### config.mk
export PLATFORM = asap7
export DESIGN_NAME = lsu_ctrl
export DESIGN_NICKNAME = d
export VERILOG_FILES = /design/src/rtl/lsu_ctrl.sv
export SDC_FILE = /design/constraint.sdc
export NUM_CORES = 1
export LEC_CHECK = 0
export ABC_AREA = 1
export BUFFER_PORTS_ARGS = -buffer_cell BUFx4_ASAP7_75t_R
export CAP_MARGIN = 5
export CORE_MARGIN = 1.2
export CORE_UTILIZATION = 30
export CORNER = WC
export DETAILED_ROUTE_END_ITERATION = 8
export PLACE_DENSITY = 0.51
export SETUP_SLACK_MARGIN = 30.0
export SLEW_MARGIN = 5
export SYNTH_ARGS = -nofsm -noshare
export SYNTH_HDL_FRONTEND = slang
export SYNTH_SLANG_ARGS = --single-unit
### constraint.sdc
# times in ps, capacitances in fF
create_clock -name clk -period 430 [get_ports clk]
set_input_delay 43 -clock clk [delete_from_list [all_inputs] [get_ports clk]]
set_output_delay 43 -clock clk [all_outputs]
set_load 10 [all_outputs]
### src/rtl/lsu_ctrl.sv
// Load/store sequencer: alignment check, req/gnt/rvalid bus handshake, load formatting.
// Optional bus-wait abort enabled by defining LSU_TIMEOUT_EN.
module lsu_ctrl #(
    parameter int unsigned TIMEOUT_CYCLES = 255
) (
    input  logic        clk,
    input  logic        rst,
    input  logic        ex_valid,
    input  logic        mem_read,
    input  logic        mem_write,
    input  logic [2:0]  funct3,
    input  logic [31:0] mem_addr,
    input  logic [31:0] mem_wdata,
    output logic        stall,
    output logic        bus_req,
    output logic        bus_we,
    output logic [31:0] bus_addr,
    output logic [3:0]  bus_be,
    output logic [31:0] bus_wdata,
    input  logic        bus_gnt,
    input  logic        bus_rvalid,
    input  logic [31:0] bus_rdata,
    output logic        resp_valid,
    output logic [31:0] load_data,
    output logic        misalign_err,
    output logic        bus_err
);

    typedef enum logic [1:0] {
        ST_IDLE = 2'd0,
        ST_REQ  = 2'd1,
        ST_WAIT = 2'd2,
        ST_DONE = 2'd3
    } state_t;

    // The abort counter is 8 bits wide, so the limit must fit in it.
    if (TIMEOUT_CYCLES < 1 || TIMEOUT_CYCLES > 255) begin : g_bad_timeout
        $error("TIMEOUT_CYCLES must be in 1..255");
    end

    function automatic logic f_legal(input logic we, input logic [2:0] f3, input logic [1:0] lo);
        logic ok;
        case (f3)
            3'b000:  ok = 1'b1;
            3'b001:  ok = ~lo[0];
            3'b010:  ok = (lo == 2'b00);
            3'b100:  ok = ~we;
            3'b101:  ok = ~we & ~lo[0];
            default: ok = 1'b0;
        endcase
        return ok;
    endfunction

    function automatic logic [3:0] f_be(input logic we, input logic [1:0] sz, input logic [1:0] lo);
        logic [3:0] be;
        if (!we) begin
            be = 4'b1111;
        end else begin
            case (sz)
                2'b00:   be = 4'b0001 << lo;
                2'b01:   be = 4'b0011 << lo;
                default: be = 4'b1111;
            endcase
        end
        return be;
    endfunction

    function automatic logic [31:0] f_wdata(input logic [1:0] sz, input logic [31:0] wd);
        logic [31:0] d;
        case (sz)
            2'b00:   d = {4{wd[7:0]}};
            2'b01:   d = {2{wd[15:0]}};
            default: d = wd;
        endcase
        return d;
    endfunction

    function automatic logic [31:0] f_load(input logic [2:0] f3, input logic [1:0] lo, input logic [31:0] rd);
        logic [31:0] sh;
        logic [31:0] d;
        sh = rd >> {lo, 3'b000};
        case (f3)
            3'b000:  d = {{24{sh[7]}}, sh[7:0]};
            3'b100:  d = {24'h000000, sh[7:0]};
            3'b001:  d = {{16{sh[15]}}, sh[15:0]};
            3'b101:  d = {16'h0000, sh[15:0]};
            default: d = rd;
        endcase
        return d;
    endfunction

    state_t      state_r;
    state_t      state_next_s;
    logic        start_s;
    logic        legal_s;
    logic        accept_s;
    logic        bad_start_s;
    logic        timeout_s;
    logic        abort_s;
    logic        bus_req_r;
    logic        bus_we_r;
    logic [31:0] bus_addr_r;
    logic [3:0]  bus_be_r;
    logic [31:0] bus_wdata_r;
    logic        resp_valid_r;
    logic [31:0] load_data_r;
    logic        misalign_err_r;
    logic [2:0]  funct3_r;
    logic [1:0]  addr_lo_r;

    // Request decode, next-state selection and the stall hold signal.
    always_comb begin
        start_s      = ex_valid & (mem_read | mem_write);
        legal_s      = f_legal(mem_write, funct3, mem_addr[1:0]);
        accept_s     = 1'b0;
        bad_start_s  = 1'b0;
        abort_s      = 1'b0;
        state_next_s = state_r;
        if (!rst && state_r == ST_IDLE && start_s) begin
            accept_s    = legal_s;
            bad_start_s = ~legal_s;
        end else begin
            accept_s    = 1'b0;
            bad_start_s = 1'b0;
        end
        case (state_r)
            ST_IDLE: begin
                if (accept_s) state_next_s = ST_REQ;
                else          state_next_s = ST_IDLE;
            end
            ST_REQ: begin
                if (bus_gnt) begin
                    state_next_s = bus_we_r ? ST_DONE : ST_WAIT;
                end else if (timeout_s) begin
                    state_next_s = ST_IDLE;
                    abort_s      = 1'b1;
                end else begin
                    state_next_s = ST_REQ;
                end
            end
            ST_WAIT: begin
                if (bus_rvalid) begin
                    state_next_s = ST_DONE;
                end else if (timeout_s) begin
                    state_next_s = ST_IDLE;
                    abort_s      = 1'b1;
                end else begin
                    state_next_s = ST_WAIT;
                end
            end
            ST_DONE: state_next_s = ST_IDLE;
            default: state_next_s = ST_IDLE;
        endcase
        stall = ~rst & (accept_s | (state_r == ST_REQ) | (state_r == ST_WAIT));
    end

    // State register plus all registered bus and response outputs.
    always_ff @(posedge clk) begin
        if (rst) begin
            state_r        <= ST_IDLE;
            bus_req_r      <= 1'b0;
            bus_we_r       <= 1'b0;
            bus_addr_r     <= 32'h0000_0000;
            bus_be_r       <= 4'b0000;
            bus_wdata_r    <= 32'h0000_0000;
            resp_valid_r   <= 1'b0;
            load_data_r    <= 32'h0000_0000;
            misalign_err_r <= 1'b0;
            funct3_r       <= 3'b000;
            addr_lo_r      <= 2'b00;
        end else begin
            state_r        <= state_next_s;
            bus_req_r      <= (state_next_s == ST_REQ);
            resp_valid_r   <= (state_next_s == ST_DONE);
            misalign_err_r <= bad_start_s;
            if (accept_s) begin
                bus_we_r    <= mem_write;
                bus_addr_r  <= {mem_addr[31:2], 2'b00};
                bus_be_r    <= f_be(mem_write, funct3[1:0], mem_addr[1:0]);
                bus_wdata_r <= f_wdata(funct3[1:0], mem_wdata);
                funct3_r    <= funct3;
                addr_lo_r   <= mem_addr[1:0];
            end
            // Stores report zero data; loads capture only in WAIT.
            if (state_r == ST_WAIT && bus_rvalid) begin
                load_data_r <= f_load(funct3_r, addr_lo_r, bus_rdata);
            end else if (state_r == ST_REQ && bus_gnt && bus_we_r) begin
                load_data_r <= 32'h0000_0000;
            end
        end
    end

`ifdef LSU_TIMEOUT_EN
    localparam logic [7:0] TO_LAST = 8'(TIMEOUT_CYCLES - 1);

    logic [7:0] to_cnt_r;
    logic       bus_err_r;

    assign timeout_s = ((state_r == ST_REQ) || (state_r == ST_WAIT)) && (to_cnt_r >= TO_LAST);

    // Wait budget shared by REQ and WAIT, restarted on each accepted access.
    always_ff @(posedge clk) begin
        if (rst) begin
            to_cnt_r  <= 8'd0;
            bus_err_r <= 1'b0;
        end else begin
            bus_err_r <= abort_s;
            if (accept_s) begin
                to_cnt_r <= 8'd0;
            end else if (state_r == ST_REQ || state_r == ST_WAIT) begin
                to_cnt_r <= to_cnt_r + 8'd1;
            end
        end
    end

    assign bus_err = bus_err_r;
`else
    assign timeout_s = 1'b0;
    assign bus_err   = 1'b0;
`endif

    assign bus_req      = bus_req_r;
    assign bus_we       = bus_we_r;
    assign bus_addr     = bus_addr_r;
    assign bus_be       = bus_be_r;
    assign bus_wdata    = bus_wdata_r;
    assign resp_valid   = resp_valid_r;
    assign load_data    = load_data_r;
    assign misalign_err = misalign_err_r;

endmodule

==> results of run 1 <==
synth_stat cells, types with 2 or more instances:
| master | count |
|---|---|
| OA21x2 | 34 |
| NOR2x1 | 42 |
| INVx1 | 148 |
| NAND2x1 | 54 |
| BUFx2 | 45 |
| OR3x1 | 4 |
| INVx2 | 3 |
| BUFx3 | 6 |
| AOI21x1 | 89 |
| NOR2x2 | 3 |
| DFFHQNx1 | 109 |
| AND2x2 | 16 |
| NAND2x2 | 2 |
| AO21x1 | 57 |
| OA211x2 | 8 |
| BUFx6f | 2 |
| OAI21x1 | 116 |
| AND3x1 | 13 |
power by group through the flow:
| stage | sequential (W) | combinational (W) | clock, W |
|---|---|---|---|
| after floorplan | 0.000260 | 0.0000895 | 0 |
| after global placement | 0.000261 | 0.000132 | 0 |
| after detailed placement | 0.000261 | 0.000132 | 0 |
| after CTS | 0.000251 | 0.000142 | 0.000133 |
| after global routing | 0.000251 | 0.000149 | 0.000139 |
| final | 0.000250 | 0.000143 | 0.000128 |
metal layers:
metal	part of all wire	track usage	vias up
M7	0	0	-
M6	0	0	0
M5	0.057	0.0276	2
M4	0.095	0.0333	125
M3	0.43	0.131	339
M2	0.42	0.169	3668
M1	-	-	2945
kinds of logic after synthesis:
group,count (synthesis)
simple gates,136
other cells,1
flops,109
buf+inv,205
compound gates,305
state kept, by name, indices dropped and copies added, names as in the netlist:
register      cells
load_data        32
state_r           2
resp_valid        1
misalign_err      1
bus_req           1
bus_addr         30
bus_be            4
bus_we            1
bus_wdata        32
funct3_r          3
addr_lo_r         2
through the flow:
| step | cells | util | power (W) |
|---|---|---|---|
| 6_report | 1162 | 0.413 | 0.000521 |
| 5_1_grt | 1162 | 0.413 | 0.000539 |
| 4_1_cts | 1149 | 0.409 | 0.000525 |
| 3_5_place_dp | 1064 | 0.384 | 0.000393 |
| 3_3_place_gp | 1064 | 0.384 | 0.000393 |
| 2_1_floorplan | 758 | - | 0.000350 |
worst max path at each step:
| stage | from | end | slack [ps] |
|---|---|---|---|
| floorplan | state_r[1] | load_data[22] | 27 |
| global placement | addr_lo_r[1] | load_data[25] | 31 |
| detailed placement | addr_lo_r[1] | load_data[30] | 30 |
| CTS | state_r[1] | stall | 7 |
| global route | state_r[0] | stall | -5 |
| finish | state_r[1] | stall | 11 |
tightest hold or removal path: stages:
cell	delay, ps
BUFx2	23
BUFx4	38
OAI21x1	18
AOI21x1	14
timing repair:
| action | in CTS | in global routing |
|---|---|---|
| setup buffers | 10 | 1 |
| endpoints found under the setup margin | 17 | 57 |
| pin swaps | 5 | 2 |
| gates resized for setup | 8 | 9 |
| endpoints found under the hold margin | 52 | 12 |
| hold buffers | 60 | 12 |
final cells by class:
type                    instances  area (sq um)  area share
clock buffers                  10          1.12     0.00934
clock inverters                 5         0.700     0.00582
inverters                     151          6.77      0.0563
multi-input cells             441          45.9       0.382
flip-flops and latches        109          31.8       0.265
well taps                     126          3.67      0.0306
tie cells                       3         0.131     0.00109
repair buffers                317          30.1       0.251
==> metrics.cfg, run 1 <==
[setup_path]
r2r_end=load_data[19]
rrSetupSlack_ps=43
path_depth=6
worstSetupPathType=register to output pin
critPathTopFamily=simple AND/OR/NAND/NOR gates
crit_chain=AND2x2 > AND3x4 > NAND2x2 > INVx3 > OA21x2 > BUFx6f
required_ps=387
r2r_cells=8
cp_num_buf_inv=2
path_max_fanout=2
max_stage_delay_ps=88
cp_slowest_cell=DFFHQNx1
r2r_start=addr_lo_r[1]
crit_path_end_kind=output pin
cp.arrival_ps=376
startpoint_type=register

[grt]
grt_use_total=0.0732
grt_max_degree=58
grt_pass1_vias=6920
grt_pass1_wl_um=3600
overflow=0

[placed_design]
gp_congestion=0.529
dp_hpwl_um=1780
place_area_sq_um=112
dp_slack_ps=29.9
port_buffers=208

[flow_run]
maxCapViolations=0

[sta]
period_share=0.974
hold_viol_final=0
worstMarginPinSlew_ps=185
setup_slack_ps=11.0
skew_ps=6.78
setup_viol=0
slew_violations=0
rsz0062_at_grt=yes
max_freq_ghz=2.39
relSlewSlack=0.421
period_needed_ps=419
totalNegativeSetupSlack_ps=0
hold_ws_ps=4.61

[floorplan]
die_h_um=19.6
fp.dieW_um=19.6
core-area_sq_um=291
fp-row-count=63
die_area_sq_um=383
io_pins=212
start_util=0.304

[yosys]
synth-simple-area-share=0.139
synth.distinct_cells=23
ys_ff_latch=109
netlist.area_leader.share=0.359
synth_top_cell_by_area=DFFHQNx1
synth-warning-count=1
syn_area_sq_um=88.4
synth_cells=756
synth_flop_cell=DFFHQNx1
ys_async_sr_fraction=0
synth_comb_area_leader=compound AO/OA/AOI/OAI gates
yosysSeqAreaShare=0.359
synthXorXnorAreaFrac=0
synth_compound_area_frac=0.379
synthTopCellsByArea=DFFHQNx1 36%, OAI21x1 15%, AOI21x1 12%, INVx1 7.3%, AO21x1 5.6%
synth_area_per_cell_sq_um=0.117
synthAdderAreaFrac=0

[detailed_routing]
vias=7079
drc=0
m3_wirelength_um=994
wl_per_cell_um=2.00
ant_nets=0
wl_m2_um=979
wl_m4_um=220
dr.pass1.iters=4
postRouteWirelength_um=2330
drt_iter0_drc=79
avgViaCountPerCell=6.09

[finish]
fillers=1568
diodes=0
drive_gt1_frac=0.393
final_common_cell=BUFx4
area.growth.synth_to_final_pct=35.9
layout_common_cells=216 x BUFx4, 143 x INVx1, 116 x OAI21x1, 108 x DFFHQNx1, 93 x BUFx2
nNetsFinal=1138
fin_area_sq_um=120

[power]
power_frac_comb=0.274
p_per_area_mw_per_mm2=4330
switchingPower_w=0.000169
peakVddDrop_mv=1.83
clock_power_share=0.245
internal-power_w=0.000350
swShare=0.325
power_frac_seq=0.481
power_leakage_nw=1800

[clock_network]
h-tree-depth=3
tritoncts=built
clk_latency_ps=99
numCtsBuffers=9
cts.sinks=109
cts.path.max_buffers=2
clk_pin_slew_ps=54
root_buffer=BUFx4

[worst_hold_path]
holdPathEnd=bus_addr[18]
hold_class=input pin to register
holdPathStages=4
min-delay-start=mem_addr[18]

[run_status]
status=finished, final reports clean

(Power assumes the default switching activity.)
==> run 2: changes to the inputs <==
==> constraint.sdc (replaced) <==
# times in ps, capacitances in fF
create_clock -name clk -period 430 [get_ports clk]
set_input_delay 64.5 -clock clk [delete_from_list [all_inputs] [get_ports clk]]
set_output_delay 64.5 -clock clk [all_outputs]
set_load 10 [all_outputs]
==> run 2 against run 1 <==
The flow now finishes with violations (negative setup slack). First-iteration DRC count is 1.3% lower. Fmax decreased by 4.3%. Flip-flop and latch count is the same. Worst hold slack better by 0.95 ps. Cell area is 0.59% lower.
==> metrics.cfg, run 2 (synthesis gave the netlist of run 1 again) <==
[clock_network]
cts.sinks=109
cts.path.max_buffers=2
numCtsBuffers=9
clk_latency_ps=100
clk_pin_slew_ps=49
h-tree-depth=3
root_buffer=BUFx4
tritoncts=built

[finish]
diodes=0
fillers=1544
layout_common_cells=217 x BUFx4, 144 x INVx1, 116 x OAI21x1, 108 x DFFHQNx1, 89 x AOI21x1
instances_no_fill=1134
drive_gt1_frac=0.375
area.growth.synth_to_final_pct=35.1
final_common_cell=BUFx4
nNetsFinal=1111

[placed_design]
dp_hpwl_um=1770
place_inst=1063
gp_congestion=0.526
dp_slack_ps=5.72
port_buffers=208

[floorplan]
fp-row-count=63
die_h_um=19.6
core-area_sq_um=291
io_pins=212
fp.dieW_um=19.6
start_util=0.304
die_area_sq_um=383

[worst_hold_path]
hold_class=input pin to register

[power]
clock_power_share=0.255
total_power_w=0.000527
swShare=0.312
power_frac_seq=0.476
peakVddDrop_mv=1.23
power_frac_comb=0.270
internal-power_w=0.000360
switchingPower_w=0.000164
p_per_area_mw_per_mm2=4410
power_leakage_nw=1840

[flow_run]
maxCapViolations=0

[sta]
max_freq_ghz=2.28
totalNegativeSetupSlack_ps=-7.65
setup_slack_ps=-7.65
worstMarginPinSlew_ps=191
skew_ps=7.51
setup_viol=1
hold_viol_final=0
relSlewSlack=0.402
rsz0062_at_grt=yes
slew_violations=0
period_needed_ps=438
period_share=1.02

[detailed_routing]
vias=7032
postRouteWirelength_um=2390
avgViaCountPerCell=6.20
dr.pass1.iters=2
drc=0
drt_iter0_drc=78
ant_nets=0
wl_per_cell_um=2.11

[grt]
grt_max_degree=58
busiest_layer=M2
m4_usage=0.0388
grt_pass1_wl_um=3510
gr-usage-m3=0.123
overflow=0
grt_pass1_vias=6717
grt.m2_usage=0.162
grt_use_total=0.0722

[setup_path]
required_ps=366
cp.arrival_ps=373
max_stage_delay_ps=88
path_max_fanout=2
worstSetupPathType=register to output pin
crit_path_end_kind=output pin
crit_chain=AND2x2 > AND3x4 > NAND2x2 > INVx3 > OA21x2 > BUFx6f
startpoint_type=register
cp_slowest_cell=DFFHQNx1

[run_status]
violations=negative setup slack
status=complete, but fails checks

## run 2: cell count changes in the layout (fill, tap and decap cells not counted), moves of 2 or more
cell | previous run | this run
BUFx2 | 93 | 56
BUFx6f | 7 | 10
INVx5 | 3 | 0
BUFx12f | 1 | 3
BUFx16f | 0 | 2
BUFx3 | 4 | 6
INVx2 | 5 | 3
## run 2: layout make-up
class,count,area (sq um),area share
clock inverters,2,0.190,0.00159
tie cells,3,0.131,0.00110
well taps,126,3.67,0.0308
clock buffers,12,1.55,0.0129
multi-input cells,441,45.9,0.384
repair buffers,290,29.5,0.247
flip-flops and latches,109,31.8,0.266
inverters,151,6.77,0.0566
## run 2: repair_timing
action	4_1_cts	5_1_grt
hold endpoints to repair	25	8
endpoints found under the setup margin	28	45
hold buffers	25	8
pin swaps	5	14
gates cloned	0	5
resized for setup	12	28
setup buffers	8	11
## run 2: final timing paths
check | slack [ps] | startpoint | endpoint | depth (start not counted)
max | -8 | state_r[1] | stall | 6
min | 6 | mem_addr[25] | bus_addr[25] | 3
max reg2reg | 32 | state_r[1] | load_data[26] | 10
min reg2reg | 77 | load_data[26] | load_data[26] | 1
## run 2: layer usage
layer	routed length, um	part of all wire
M7	0	0
M6	0	0
M5	159	0.066
M4	259	0.11
M3	986	0.41
M2	986	0.41
## run 2: per-stage QoR
stage               hold slack (ps)  area (sq um)   util
detailed placement             76.8           112  0.384
finish                         5.55           119  0.410
global route                  0.653           119  0.410
floorplan                      74.3          88.7      -
global placement               76.8           112  0.384
CTS                           0.293           116  0.400
## run 2: worst max-delay path, delay by kind of cell, from the launching register on
kind	cells	cell delay, ps
buffers and inverters	2	46
and+or+nand+nor	3	97
DFF	1	88
AOI/OAI and AO/OA	1	37
## run 2: power groups by stage
stage | Combinational [W] | Clock [W] | Sequential, W
4_1_cts | 0.000138 | 0.000139 | 0.000251
3_3_place_gp | 0.000132 | 0 | 0.000261
3_5_place_dp | 0.000132 | 0 | 0.000261
5_1_grt | 0.000148 | 0.000145 | 0.000251
6_report | 0.000142 | 0.000134 | 0.000250
2_1_floorplan | 0.0000895 | 0 | 0.000260
==> run 3: changes to the inputs <==
--- a/config.mk
+++ b/config.mk
@@ -8,6 +8,7 @@
 export ABC_AREA = 1
 export BUFFER_PORTS_ARGS = -buffer_cell BUFx4_ASAP7_75t_R
 export CAP_MARGIN = 5
+export CORE_ASPECT_RATIO = 1.1
 export CORE_MARGIN = 1.2
 export CORE_UTILIZATION = 30
 export CORNER = WC
==> run 3 against run 2 <==
The run still ends with negative setup slack unresolved. Cell area is 1.3% higher. Largest cell class unchanged. First-iteration DRC count is 44% higher. Power is 4.6% higher. Setup slack worse by 2.4 ps. Clock power is 18% higher.
==> metrics.cfg, run 3 (synthesis gave the netlist of run 1 again) <==
[flow_run]
maxCapViolations=0

[power]
swShare=0.314
power_leakage_nw=1850
p_per_area_mw_per_mm2=4550
peakVddDrop_mv=1.85
clock_power_share=0.286
power_frac_seq=0.455
power_frac_comb=0.259
switchingPower_w=0.000173
internal-power_w=0.000376
total_power_w=0.000551

[floorplan]
core-area_sq_um=291
start_util=0.304
die_area_sq_um=383
die_h_um=20.4
fp-row-count=66
io_pins=212
fp.dieW_um=18.8

[placed_design]
port_buffers=208
place_area_sq_um=112
place_inst=1070
dp_hpwl_um=1790
gp_congestion=0.543

[setup_path]
path_max_fanout=2
worstSetupPathType=register to output pin
startpoint_type=register
cp.arrival_ps=376
crit_path_end_kind=output pin
required_ps=366

[run_status]
violations=negative setup slack
status=complete, but fails checks

[sta]
rsz0062_at_grt=yes
max_freq_ghz=2.27
totalNegativeSetupSlack_ps=-10.1
relSlewSlack=0.411
setup_slack_ps=-10.1
period_needed_ps=440
setup_viol=1
slew_violations=0
hold_viol_final=0
skew_ps=9.14
period_share=1.02
worstMarginPinSlew_ps=188

[grt]
overflow=0
grt_pass1_wl_um=3540
grt_use_total=0.0733
grt_pass1_vias=6858
grt_max_degree=58

[detailed_routing]
avgViaCountPerCell=6.18
vias=7094
dr.pass1.iters=4
drc=0
ant_nets=0
drt_iter0_drc=112
postRouteWirelength_um=2360
wl_per_cell_um=2.06

[finish]
fin_util=0.416
layout_common_cells=216 x BUFx4, 143 x INVx1, 116 x OAI21x1, 108 x DFFHQNx1, 89 x AOI21x1
nNetsFinal=1116
fin_area_sq_um=121
drive_gt1_frac=0.381
instances_no_fill=1147
fillers=1587
final_common_cell=BUFx4
diodes=0
area.growth.synth_to_final_pct=36.9

[clock_network]
root_buffer=BUFx4
cts.sinks=109
numCtsBuffers=9
clk_latency_ps=101
clk_pin_slew_ps=52
h-tree-depth=3
cts.path.max_buffers=2
tritoncts=built

[worst_hold_path]
hold_class=input pin to register

==> run 3: through the flow <==
step                      hold WS (ps)  setup WS [ps]
after floorplan                   74.3           26.9
after global placement            76.6           7.63
after detailed placement          76.9           6.45
after CTS                        0.284          -15.0
after global routing             0.203          -28.2
final                             5.61          -10.1
==> run 3: per-layer routing <==
metal  wire length (um)  vias up  GRT usage
M1                    -     2902          -
M2                  942     3742      0.162
M3                 1030      330      0.131
M4                  237      118     0.0384
M5                  150        2     0.0300
M6                    0        0          0
M7                    0        -          0
==> run 3: layout make-up <==
class / instances / area (sq um) / share of cell area
clock buffer: 12 / 1.76 / 0.0146
clock inverter: 4 / 0.846 / 0.00699
inverter: 151 / 6.78 / 0.0560
multi-input combinational: 441 / 45.9 / 0.379
sequential: 109 / 31.8 / 0.263
tap: 132 / 3.85 / 0.0318
tie: 3 / 0.131 / 0.00108
timing repair buffer: 295 / 29.9 / 0.247
==> run 3: worst paths after layout <==
kind	from	to	slack, ps	cells past startpoint
setup / recovery	state_r[1]	stall	-10	6
hold reg to reg	load_data[28]	load_data[28]	76	1
setup reg to reg	state_r[1]	load_data[19]	41	10
hold / removal	mem_addr[8]	bus_addr[8]	6	3
==> run 3: what timing repair did <==
item	CTS	global route
resized for setup	9	30
cloned	0	4
hold buffers	33	3
endpoints found under the setup margin	30	54
pin swaps	4	7
endpoints found under the hold margin	33	3
setup buffers	12	10
==> run 3: worst max-delay path: stages, from the launching register on <==
cell      delay, ps
DFFHQNx1         90
AND2x2           40
AND3x4           38
NAND2x2          20
INVx3            12
OA21x2           37
BUFx6f           35
==> run 3: power groups by stage <==
stage | clock, W | combinational, W | sequential, W
2_1_floorplan | 0 | 0.0000895 | 0.000260
3_3_place_gp | 0 | 0.000132 | 0.000261
3_5_place_dp | 0 | 0.000132 | 0.000261
4_1_cts | 0.000161 | 0.000140 | 0.000251
5_1_grt | 0.000168 | 0.000149 | 0.000251
6_report | 0.000158 | 0.000143 | 0.000251
